<file path="config.mk">
export PLATFORM = ihp-sg13g2
export DESIGN_NAME = bcd_updown_counter
export DESIGN_NICKNAME = d
export VERILOG_FILES = /design/src/rtl/bcd_updown_counter.sv
export SDC_FILE = /design/constraint.sdc
export NUM_CORES = 1
export LEC_CHECK = 0
export BUFFER_PORTS_ARGS = -buffer_cell sg13g2_buf_2
export CORE_MARGIN = 22
export CORE_UTILIZATION = 60
export DETAILED_ROUTE_END_ITERATION = 8
export GPL_TIMING_DRIVEN = 0
export PLACE_DENSITY_LB_ADDON = 0.2
export RECOVER_POWER = 50
export SYNTH_ARGS = -nofsm -noshare
export SYNTH_HDL_FRONTEND = slang
export SYNTH_SLANG_ARGS = --single-unit
export TNS_END_PERCENT = 20
</file>
<file path="constraint.sdc">
create_clock -name clk -period 1.8 [get_ports clk]
set_input_delay 0.18 -clock clk [delete_from_list [all_inputs] [get_ports clk]]
set_output_delay 0.18 -clock clk [all_outputs]
set_load 0.05 [all_outputs]
</file>
<file path="src/rtl/bcd_updown_counter.sv">
// Multi-digit packed-BCD up/down counter with programmable modulus, prescaler,
// synchronous load/clear, and wrap or saturate behaviour at the boundaries.

module bcd_updown_digit (
    input  logic       up,
    input  logic       cin,
    input  logic [3:0] d,
    output logic [3:0] q,
    output logic       cout
);
    always_comb begin
        q    = d;
        cout = 1'b0;
        if (cin) begin
            if (up) begin
                if (d == 4'd9) begin
                    q    = 4'd0;
                    cout = 1'b1;
                end else begin
                    q = d + 4'd1;
                end
            end else begin
                if (d == 4'd0) begin
                    q    = 4'd9;
                    cout = 1'b1;
                end else begin
                    q = d - 4'd1;
                end
            end
        end
    end
endmodule

module bcd_updown_counter #(
    parameter int DIGITS    = 3,
    parameter int MAX_COUNT = 999,
    parameter int PRESCALE  = 1,
    parameter int WRAP      = 1
) (
    input  logic                  clk,
    input  logic                  rst,
    input  logic                  en,
    input  logic                  up_dn,
    input  logic                  clr,
    input  logic                  load,
    input  logic [4*DIGITS-1:0]   load_val,
    output logic [4*DIGITS-1:0]   count,
    output logic                  at_max,
    output logic                  at_zero,
    output logic                  wrap,
    output logic                  load_err
);
    localparam int W = 4 * DIGITS;

    function automatic logic [W-1:0] to_bcd(input int v);
        logic [W-1:0] r;
        int           x;
        r = '0;
        x = v;
        for (int i = 0; i < DIGITS; i++) begin
            r[4*i +: 4] = 4'(x % 10);
            x           = x / 10;
        end
        return r;
    endfunction

    localparam logic [W-1:0] MAX_BCD = to_bcd(MAX_COUNT);

    logic [DIGITS-1:0][3:0] cur;
    logic [DIGITS-1:0][3:0] nxt;
    logic [DIGITS:0]        carry;
    logic [DIGITS-1:0]      dig_ok;
    logic                   load_ok;
    logic                   psc_hit;
    logic                   step;

    assign cur      = count;
    assign carry[0] = 1'b1;

    // Ripple carry/borrow chain: a digit moves only when all lower digits rolled.
    for (genvar i = 0; i < DIGITS; i++) begin : g_dig
        bcd_updown_digit u_dig (
            .up   (up_dn),
            .cin  (carry[i]),
            .d    (cur[i]),
            .q    (nxt[i]),
            .cout (carry[i+1])
        );
        assign dig_ok[i] = (load_val[4*i +: 4] <= 4'd9);
    end

    // With all digits valid, packed-BCD ordering matches numeric ordering.
    assign load_ok = (&dig_ok) && (load_val <= MAX_BCD);

    if (PRESCALE > 1) begin : g_psc
        localparam int PW = $clog2(PRESCALE);
        logic [PW-1:0] psc;
        assign psc_hit = (psc == PW'(PRESCALE - 1));
        always_ff @(posedge clk or negedge rst) begin
            if (!rst)
                psc <= '0;
            else if (load || clr)
                psc <= '0;
            else if (en)
                psc <= psc_hit ? '0 : psc + PW'(1);
        end
    end else begin : g_nopsc
        assign psc_hit = 1'b1;
    end

    assign step = en && !load && !clr && psc_hit;

    always_ff @(posedge clk or negedge rst) begin
        if (!rst) begin
            count    <= '0;
            wrap     <= 1'b0;
            load_err <= 1'b0;
        end else begin
            wrap     <= 1'b0;
            load_err <= 1'b0;
            if (load) begin
                if (load_ok) count    <= load_val;
                else         load_err <= 1'b1;
            end else if (clr) begin
                count <= '0;
            end else if (step) begin
                if (up_dn) begin
                    if (count != MAX_BCD) begin
                        count <= nxt;
                    end else if (WRAP != 0) begin
                        count <= '0;
                        wrap  <= 1'b1;
                    end
                end else begin
                    if (count != '0) begin
                        count <= nxt;
                    end else if (WRAP != 0) begin
                        count <= MAX_BCD;
                        wrap  <= 1'b1;
                    end
                end
            end
        end
    end

    assign at_max  = (count == MAX_BCD);
    assign at_zero = (count == '0);
endmodule

</file>
==> results of run 1 <==
[worst register-to-register path, stage delays in order (launching register included)]
cell	delay, ps
dfrbpq_1	240
buf_16	90
buf_1	150
and3_1	170
o21ai_1	230
nor4_1	290
nand3_1	130
a22oi_1	110
[metal layers]
| metal | routed length, um | vias to the layer above | GRT usage |
|---|---|---|---|
| Metal5 | 25 | - | 0 |
| Metal4 | 810 | 7 | 0.0109 |
| Metal3 | 2710 | 161 | 0.108 |
| Metal2 | 2800 | 742 | 0.190 |
| Metal1 | - | 790 | - |
[layout by cell type (no fill, tap or decap), types with 10 or more instances in the layout]
cell type / synthesis / final
a22oi_1: 11 / 11
buf_1: 3 / 29
buf_2: 1 / 26
o21ai_1: 19 / 19
dfrbpq_1: 14 / 14
a21oi_1: 14 / 14
nand2_1: 10 / 10
inv_1: 12 / 12
nand3_1: 10 / 10
and2_1: 11 / 11
nor2_1: 10 / 10
[final timing paths]
path                           start  slack (ps)        end  cells past startpoint
max reg2reg                 count[3]         250  count[11]                      7
min reg2reg                count[11]         440  count[11]                      2
min                               en         170       wrap                      2
max                         count[3]         250  count[11]                      7
max in group asynchronous        rst        1310  count[10]                      2
min in group asynchronous        rst         400   count[6]                      2
[final cells by class]
class | count | share of cell area
repair buffers | 48 | 0.135
plain buffers | 15 | 0.0888
multi-input cells | 145 | 0.505
clock buffers | 3 | 0.00945
inverters | 12 | 0.0227
flip-flops and latches | 14 | 0.238
[cells by family after synthesis]
group                  Yosys count
AND/OR/NAND/NOR                 83
AO/OA/AOI/OAI                   56
buffers and inverters           27
flip-flops                      14
XOR/XNOR                         5
multiplexers                     1
[cell usage after synthesis, types with 5 or more instances]
library cell,number,area share
o21ai_1,19,0.070
a21oi_1,14,0.052
dfrbpq_1,14,0.28
inv_1,12,0.027
a22oi_1,11,0.048
and2_1,11,0.041
nand2_1,10,0.029
nand3_1,10,0.037
nor2_1,10,0.029
a221oi_1,8,0.047
nand2b_1,8,0.029
nor3_1,7,0.026
buf_4,6,0.035
nor4_1,6,0.027
nand4_1,5,0.022
or2_1,5,0.018
[state kept, by name, indices dropped and copies added, names as in the netlist]
| register | count |
|---|---|
| count | 12 |
| load_err | 1 |
| wrap | 1 |
[metrics by stage]
step | util | setup WS [ps] | hold slack (ps) | total power (uW) | cells
floorplan | - | 151 | 270 | 900 | 186
global placement | 0.711 | 516 | 364 | 1010 | 217
detailed placement | 0.743 | 327 | 365 | 1050 | 234
CTS | 0.750 | 289 | 162 | 1140 | 237
global route | 0.746 | 116 | 157 | 1200 | 237
finish | 0.746 | 248 | 168 | 1140 | 237
[power groups by stage]
| stage | combinational (uW) | sequential (uW) | clock (uW) |
|---|---|---|---|
| 2_1_floorplan | 281 | 619 | 0 |
| 3_3_place_gp | 471 | 539 | 0 |
| 3_5_place_dp | 512 | 538 | 0 |
| 4_1_cts | 514 | 529 | 101 |
| 5_1_grt | 555 | 533 | 110 |
| 6_report | 514 | 529 | 99.0 |
==> results.sh, run 1 <==
export IMPL_outcome="complete, no violations"
export IMPL_track_usage=0.0742
export IMPL_drt_iter0_drc=286
export IMPL_ir_drop_v=0.00331
export IMPL_setup_viol=0
export IMPL_crit_type="flop to flop"
export IMPL_post_dp_hpwl_um=5130
export IMPL_grt_max_degree=9
export IMPL_cts_tree="done"
export IMPL_totalWireLength_um=6340
export IMPL_nWellTaps=0
export IMPL_syn_area_per_cell_um2=13.2
export IMPL_tns_ps=0
export IMPL_die_x_um=108
export IMPL_drt_first_pass_iters=4
export IMPL_post_cts_repair_setup_buffers=0
export IMPL_critical_path_slowest_cell="nor4_1"
export IMPL_grt_setup_unrepaired="no"
export IMPL_synth_seq_cells=14
export IMPL_cts_made_buffers=3
export IMPL_synth_simple_gate_area_frac=0.315
export IMPL_regArea_um2=686
export IMPL_p_int_uw=721
export IMPL_final_area_mm2=0.00288
export IMPL_numPortBuffers=31
export IMPL_cts_buffer_depth=2
export IMPL_cpPeakStageDelay_ps=290
export IMPL_synth_compound_area_frac=0.238
export IMPL_powerDensity_mw_per_mm2=397
export IMPL_synth_cell_type_count=31
export IMPL_grt_pass1_vias=1570
export IMPL_synthCells=186
export IMPL_crit_arrival_ps=1600
export IMPL_vias_per_cell=7.17
export IMPL_fmax_ghz=0.644
export IMPL_end_kind="flop"
export IMPL_layout_drive_gt1_share=0.169
export IMPL_synth_nets=204
export IMPL_cp_max_fo=8
export IMPL_ioPinCount=34
export IMPL_cts_hold_buf=0
export IMPL_hold_violations=0
export IMPL_place_congestion=0.534
export IMPL_critPathLaunchType="flop"
export IMPL_die_y_um=108
export IMPL_p_clk_frac=0.087
export IMPL_cts_root_buf="buf_2"
export IMPL_swShare=0.369
export IMPL_synth_ff_type="dfrbpq_1"
export IMPL_max_slew_margin=0.831
export IMPL_drv_cap=0
export IMPL_synth_area_mm2=0.00246
export IMPL_hold_path_class="primary input to flop"
export IMPL_clock_latency_ps=180
export IMPL_cts_sinks=14
export IMPL_clk_pin_slew_ps=80
export IMPL_coreArea_mm2=0.00386
export IMPL_leakage_uw=0.0743
export IMPL_netSwitchingPower_uw=422
export IMPL_synth_comb_area_leader="simple AND/OR/NAND/NOR gates"
export IMPL_num_nets_final=257
export IMPL_ys_seq_area_frac=0.278
export IMPL_drv_fanout=0
export IMPL_postRouteAntennaNets=0
export IMPL_cp_top_family="simple AND/OR/NAND/NOR gates"
export IMPL_n_antenna_cell=0
export IMPL_area_growth_synth_to_final_pct=16.9
export IMPL_path_cells="buf_16 -> buf_1 -> and3_1 -> o21ai_1 -> nor4_1 -> nand3_1 -> a22oi_1"
export IMPL_via_count=1700
export IMPL_synth_xor_area_frac=0.0295
export IMPL_grt_first_pass_wirelength_um=9960
export IMPL_start_util=0.638
export IMPL_critPathBufInv=2
export IMPL_wire_per_inst_um=26.7
export IMPL_multi_input_area_mm2=0.00146
export IMPL_synthMuxAreaShare=0.00737
export IMPL_num_rows=16
export IMPL_post_route_period_util=0.862
export IMPL_fin_skew_ps=3.28
export IMPL_htreeDepth=1
export IMPL_tightest_slew_ps=424
export IMPL_cp_required_ps=1850
export IMPL_antenna_found_initial=0
export IMPL_period_needed_ps=1550
export IMPL_pwr_share_comb=0.450
export IMPL_cts_resized=0
export IMPL_dpl_cell_area_mm2=0.00287
export IMPL_die_area_mm2=0.0117
export IMPL_drc=0
export IMPL_gr_total_overflow=0
export IMPL_power_frac_seq=0.463
export IMPL_slew_violations=0
export IMPL_n_fill_cell=212
export IMPL_ys_warnings_count=1
Note: power is estimated with default switching activity, not from simulation.
==> run 2, diff against run 1 <==
--- a/config.mk
+++ b/config.mk
@@ -5,10 +5,11 @@
 export SDC_FILE = /design/constraint.sdc
 export NUM_CORES = 1
 export LEC_CHECK = 0
+export ABC_AREA = 1
 export BUFFER_PORTS_ARGS = -buffer_cell sg13g2_buf_2
-export CORE_MARGIN = 22
-export CORE_UTILIZATION = 60
+export CORE_AREA = 22 22 85 88
 export DETAILED_ROUTE_END_ITERATION = 8
+export DIE_AREA = 0 0 107 110
 export GPL_TIMING_DRIVEN = 0
 export PLACE_DENSITY_LB_ADDON = 0.2
 export RECOVER_POWER = 50
==> run 2 against run 1 <==
Critical path depth is 3 higher. Sequential share of layout area is 3.4 points higher. Highest routed layer is now Metal4. Clock skew is 3.9 ps higher. Largest power group unchanged. First-iteration DRC count is 60% lower. Critical endpoint is now count[0]. Critical path type is now primary input to flop. Largest cell class unchanged. Via count is 17% lower. Register-to-register slack better by 320 ps.
==> results.sh, run 2 <==
export IMPL_fin_skew_ps=7.13
export IMPL_pwr_share_comb=0.363
export IMPL_totalWireLength_um=5470
export IMPL_synth_nets=203
export IMPL_drt_iter0_drc=114
export IMPL_htreeDepth=1
export IMPL_post_route_period_util=0.734
export IMPL_critPathLaunchType="primary input"
export IMPL_place_congestion=0.523
export IMPL_drv_cap=0
export IMPL_gr_total_overflow=0
export IMPL_synth_cell_type_count=22
export IMPL_synth_top_area_share=0.319
export IMPL_reg_top3="count: 12 flops, load_err: 1 flops, wrap: 1 flops"
export IMPL_synth_area_mm2=0.00215
export IMPL_die_area_mm2=0.0118
export IMPL_grt_setup_unrepaired="no"
export IMPL_area_growth_synth_to_final_pct=17.0
export IMPL_p_int_uw=618
export IMPL_postRouteAntennaNets=0
export IMPL_ys_warnings_count=1
export IMPL_powerDensity_mw_per_mm2=386
export IMPL_final_cell_mix="nand2_1, buf_2, a21oi_1, nor2_1, inv_1"
export IMPL_cp_required_ps=1860
export IMPL_antenna_found_initial=0
export IMPL_coreArea_mm2=0.00404
export IMPL_power_frac_seq=0.536
export IMPL_layout_drive_gt1_share=0.183
export IMPL_ir_drop_v=0.00488
export IMPL_vias_per_cell=6.16
export IMPL_n_fill_cell=244
export IMPL_tns_ps=0
export IMPL_drc=0
export IMPL_numPortBuffers=33
export IMPL_nWellTaps=0
export IMPL_layout_commonest_cell="nand2_1"
export IMPL_synthCells=185
export IMPL_end_kind="flop"
export IMPL_synth_ff_type="dfrbpq_1"
export IMPL_cts_root_buf="buf_2"
export IMPL_wire_per_inst_um=23.9
export IMPL_track_usage=0.0665
export IMPL_timing_final_ws_setup_ps=479
export IMPL_ys_top_cells_by_area="dfrbpq_1, nand2_1, a21oi_1, nor2_1, o21ai_1"
export IMPL_syn_area_per_cell_um2=11.6
export IMPL_slew_violations=0
export IMPL_ioPinCount=34
export IMPL_holdWs_ps=187
export IMPL_grt_pass1_vias=1380
export IMPL_post_dp_hpwl_um=4460
export IMPL_tightest_slew_ps=255
export IMPL_setup_viol=0
export IMPL_cts_resized=0
export IMPL_fmax_ghz=0.757
export IMPL_finalPower_uw=972
export IMPL_die_x_um=107
export IMPL_cts_tree="done"
export IMPL_start_util=0.533
export IMPL_cts_hold_buf=0
export IMPL_hold_path_class="primary input to flop"
export IMPL_via_count=1410
export IMPL_p_clk_frac=0.101
export IMPL_yosysTopAreaCell="dfrbpq_1"
export IMPL_synth_common_cells="nand2_1, a21oi_1, nor2_1"
export IMPL_cts_sinks=14
export IMPL_pre_cts_ws_ps=273
export IMPL_cts_buffer_depth=2
export IMPL_crit_type="primary input to flop"
export IMPL_cp_max_fo=8
export IMPL_largest_register="count"
export IMPL_cts_made_buffers=3
export IMPL_synth_most_common_cell="nand2_1"
export IMPL_ys_seq_area_frac=0.319
export IMPL_num_nets_final=249
export IMPL_outcome="complete, no violations"
export IMPL_n_antenna_cell=0
export IMPL_drt_first_pass_iters=4
export IMPL_grt_max_degree=9
export IMPL_synth_seq_cells=14
export IMPL_die_y_um=110
export IMPL_netSwitchingPower_uw=354
export IMPL_clock_latency_ps=180
export IMPL_grt_first_pass_wirelength_um=8630
export IMPL_leakage_uw=0.103
export IMPL_period_needed_ps=1320
export IMPL_swShare=0.364
export IMPL_clk_pin_slew_ps=80
export IMPL_max_slew_margin=0.898
export IMPL_hold_violations=0
export IMPL_largest_register_ffs=12
export IMPL_drv_fanout=0
export IMPL_post_cts_repair_setup_buffers=0
export IMPL_crit_arrival_ps=1380
export IMPL_num_rows=17
==> run 2: cell count changes in the layout (fill, tap and decap cells not counted), moves of 6 or more <==
cell / previous run / this run
buf_1: 29 / 16
nand2b_1: 8 / 0
nor2b_1: 0 / 6
and2_1: 11 / 0
inv_1: 12 / 21
nand2_1: 10 / 39
a221oi_1: 8 / 0
nor2_1: 10 / 23
a21oi_1: 14 / 25
==> run 2: metrics by stage <==
stage / util / cells / instance area (um^2)
2_1_floorplan: - / 185 / 2150
3_3_place_gp: 0.607 / 218 / 2450
3_5_place_dp: 0.621 / 226 / 2510
4_1_cts: 0.628 / 229 / 2540
5_1_grt: 0.623 / 229 / 2520
6_report: 0.623 / 229 / 2520
==> run 2: cells by family after synthesis <==
| group | synth area share |
|---|---|
| buf+inv | 0.0919 |
| compound gates | 0.195 |
| simple gates | 0.388 |
| flops | 0.319 |
| xor+xnor | 0.00675 |
==> run 2: final cells by class <==
type	instances	area, um^2	area share
Multi-Input combinational cell	145	1260	0.502
Sequential cell	14	686	0.272
Timing Repair Buffer	41	343	0.136
Inverter	22	122	0.0483
Buffer	4	76.2	0.0303
Clock buffer	3	27.2	0.0108
==> run 2: power groups by stage <==
stage                     clock [uW]  combinational [uW]  sequential (uW)
after floorplan                    0                 167              603
after CTS                        103                 358              521
after global routing             110                 386              527
after global placement             0                 339              529
final                           97.9                 353              522
after detailed placement           0                 356              531
==> run 2: worst max-delay path, stage by stage <==
cell and delay (ps):
buf_2 90, nor2_2 180, nand2_1 80, nand3_1 70
buf_4 110, buf_1 210, buf_8 140, buf_1 180
nand2_1 90, o21ai_1 40
==> run 2: path summary, 6_finish.rpt <==
| check | end | slack, ps | cells after the start | startpoint |
|---|---|---|---|---|
| hold reg to reg | count[11] | 360 | 2 | count[11] |
| max in group asynchronous | count[10] | 1330 | 2 | rst |
| setup reg to reg | count[9] | 570 | 10 | count[1] |
| hold / removal | wrap | 190 | 3 | en |
| min in group asynchronous | count[9] | 380 | 2 | rst |
| setup / recovery | count[0] | 480 | 10 | load |
==> run 2: layer usage <==
metal	track usage	part of all wire	vias to the layer above	wire length [um]
Metal1	-	-	717	-
Metal4	0.00286	0.053	0	288
Metal5	0	0	-	0
Metal2	0.168	0.51	641	2770
Metal3	0.103	0.44	52	2410
==> run 3, diff against run 2 <==
--- a/config.mk
+++ b/config.mk
@@ -7,9 +7,9 @@
 export LEC_CHECK = 0
 export ABC_AREA = 1
 export BUFFER_PORTS_ARGS = -buffer_cell sg13g2_buf_2
-export CORE_AREA = 22 22 85 88
+export CORE_MARGIN = 22
+export CORE_UTILIZATION = 49
 export DETAILED_ROUTE_END_ITERATION = 8
-export DIE_AREA = 0 0 107 110
 export GPL_TIMING_DRIVEN = 0
 export PLACE_DENSITY_LB_ADDON = 0.2
 export RECOVER_POWER = 50
==> constraint.sdc (replaced) <==
create_clock -name clk -period 1.1 [get_ports clk]
set_input_delay 0.11 -clock clk [delete_from_list [all_inputs] [get_ports clk]]
set_output_delay 0.11 -clock clk [all_outputs]
set_load 0.05 [all_outputs]
==> run 3 against run 2 <==
The flow now finishes with violations (negative setup slack). Global-route usage barely moved. Routed wire length rose by 12%. Final area rose by 12%. Die area rose by 3.3%. Clock-buffer cell count rose by 1. Clock skew rose by 5.4 ps. Flip-flop and latch count did not move. Critical path type is now flop to primary output. Critical endpoint is now at_zero. Highest routed layer unchanged.
==> results.sh, run 3 (same netlist as run 2, synthesis figures left out) <==
export IMPL_outcome="finished with violations"
export IMPL_violations="negative setup slack"
export IMPL_postLayoutCoreUtil=0.667
export IMPL_reg_top3="count: 12 flops, load_err: 1 flops, wrap: 1 flops"
export IMPL_crit_type="flop to primary output"
export IMPL_setup_viol=4
export IMPL_cts_tree="done"
export IMPL_powerDensity_mw_per_mm2=615
export IMPL_post_route_period_util=1.02
export IMPL_multi_input_area_mm2=0.00131
export IMPL_track_usage=0.0666
export IMPL_end_kind="primary output"
export IMPL_num_nets_final=272
export IMPL_largest_register="count"
export IMPL_period_needed_ps=1130
export IMPL_cts_made_buffers=3
export IMPL_coreArea_mm2=0.00423
export IMPL_metal3_length_um=2540
export IMPL_metal4WireLength_um=687
export IMPL_via_count=1568
export IMPL_die_y_um=110
export IMPL_layout_commonest_cell="nand2_1"
export IMPL_largest_register_ffs=12
export IMPL_vias_per_cell=6.20
export IMPL_cp_required_ps=990
export IMPL_hold_path_class="primary input to flop"
export IMPL_grt_max_degree=9
export IMPL_wl_metal2_um=2900
export IMPL_wire_per_inst_um=24.2
export IMPL_final_cell_mix="nand2_1, buf_2, buf_1, a21oi_1, inv_1"
export IMPL_die_area_mm2=0.0122
export IMPL_cts_buffer_depth=2
export IMPL_start_util=0.509
export IMPL_drv_fanout=0
export IMPL_postRouteAntennaNets=0
export IMPL_area_growth_synth_to_final_pct=31.0
export IMPL_num_rows=17
export IMPL_die_x_um=110
export IMPL_critPathLaunchType="flop"
export IMPL_drt_first_pass_iters=4
export IMPL_tightest_slew_ps=241
export IMPL_dpl_cell_area_mm2=0.00254
export IMPL_fmax_ghz=0.888
export IMPL_cp_max_fo=5
export IMPL_drc=0
export IMPL_numPortBuffers=33
export IMPL_cts_hold_buf=0
export IMPL_tns_ps=-52.5
export IMPL_grt_setup_unrepaired="yes"
export IMPL_ioPinCount=34
export IMPL_grt_first_pass_wirelength_um=9010
export IMPL_final_area_mm2=0.00282
export IMPL_timing_final_ws_setup_ps=-25.9
export IMPL_htreeDepth=1
export IMPL_drt_iter0_drc=159
export IMPL_max_slew_margin=0.904
export IMPL_gr_total_overflow=0
export IMPL_n_antenna_cell=0
export IMPL_nWellTaps=0
export IMPL_clock_latency_ps=190
export IMPL_fin_skew_ps=12.5
export IMPL_cts_sinks=14
export IMPL_crit_arrival_ps=1020
export IMPL_place_congestion=0.529
export IMPL_antenna_found_initial=0
export IMPL_slew_violations=0
export IMPL_grt_pass1_vias=1367
export IMPL_totalWireLength_um=6130
export IMPL_regArea_um2=704
export IMPL_drv_cap=0
export IMPL_cts_root_buf="buf_2"
export IMPL_n_fill_cell=233
export IMPL_post_dp_hpwl_um=4590
export IMPL_ir_drop_v=0.00678
export IMPL_clk_pin_slew_ps=100
export IMPL_layout_drive_gt1_share=0.292
export IMPL_hold_violations=0
export IMPL_leakage_uw=0.102
export IMPL_pre_cts_ws_ps=-340
-- run 3: cell count changes in the layout (fill, tap and decap cells not counted), sizes merged --
cell / before / now
buf: 48 / 72
-- run 3: worst max-delay path: stages, from the launching register on --
cell,delay [ps]
dfrbpq_2,230
nor2_2,80
inv_2,60
nor2_2,70
nand2_2,70
nor4_2,200
buf_8,140
-- run 3: power by group --
group / internal, uW / switching [uW]
combinational: 240 / 443
sequential: 791 / 79.2
clock: 65.4 / 116
-- run 3: layout make-up --
class                      count  share of cell area
timing repair buffer          64               0.202
clock buffer                   4              0.0122
inverter                      22              0.0444
buffer                         4              0.0270
sequential                    14               0.250
multi-input combinational    145               0.465
-- run 3: worst paths after layout --
path	start	end	slack, ps	cells after the start
max	count[4]	at_zero	-30	6
min	en	wrap	120	3
max reg2reg	count[2]	count[9]	-20	10
min reg2reg	count[5]	count[5]	340	2
max in group asynchronous	rst	count[8]	700	2
min in group asynchronous	rst	count[7]	310	2
-- run 3: stage by stage --
stage          power, uW  std cells  hold WS [ps]
2_1_floorplan       1280        185           207
3_3_place_gp        1440        218           318
3_5_place_dp        1470        226           323
4_1_cts             1670        233           108
5_1_grt             1820        253           107
6_report            1730        253           120
-- run 3: routing by layer --
metal	global-route usage	part of all wire
Metal5	0	0
Metal2	0.178	0.47
Metal3	0.0971	0.41
Metal4	0.00198	0.11
-- run 3: timing repair --
| action | 4_1_cts | 5_1_grt |
|---|---|---|
| pin swaps | 4 | 7 |
| resized for setup | 12 | 8 |
| setup buffers | 3 | 20 |
| setup endpoints to repair | 13 | 14 |
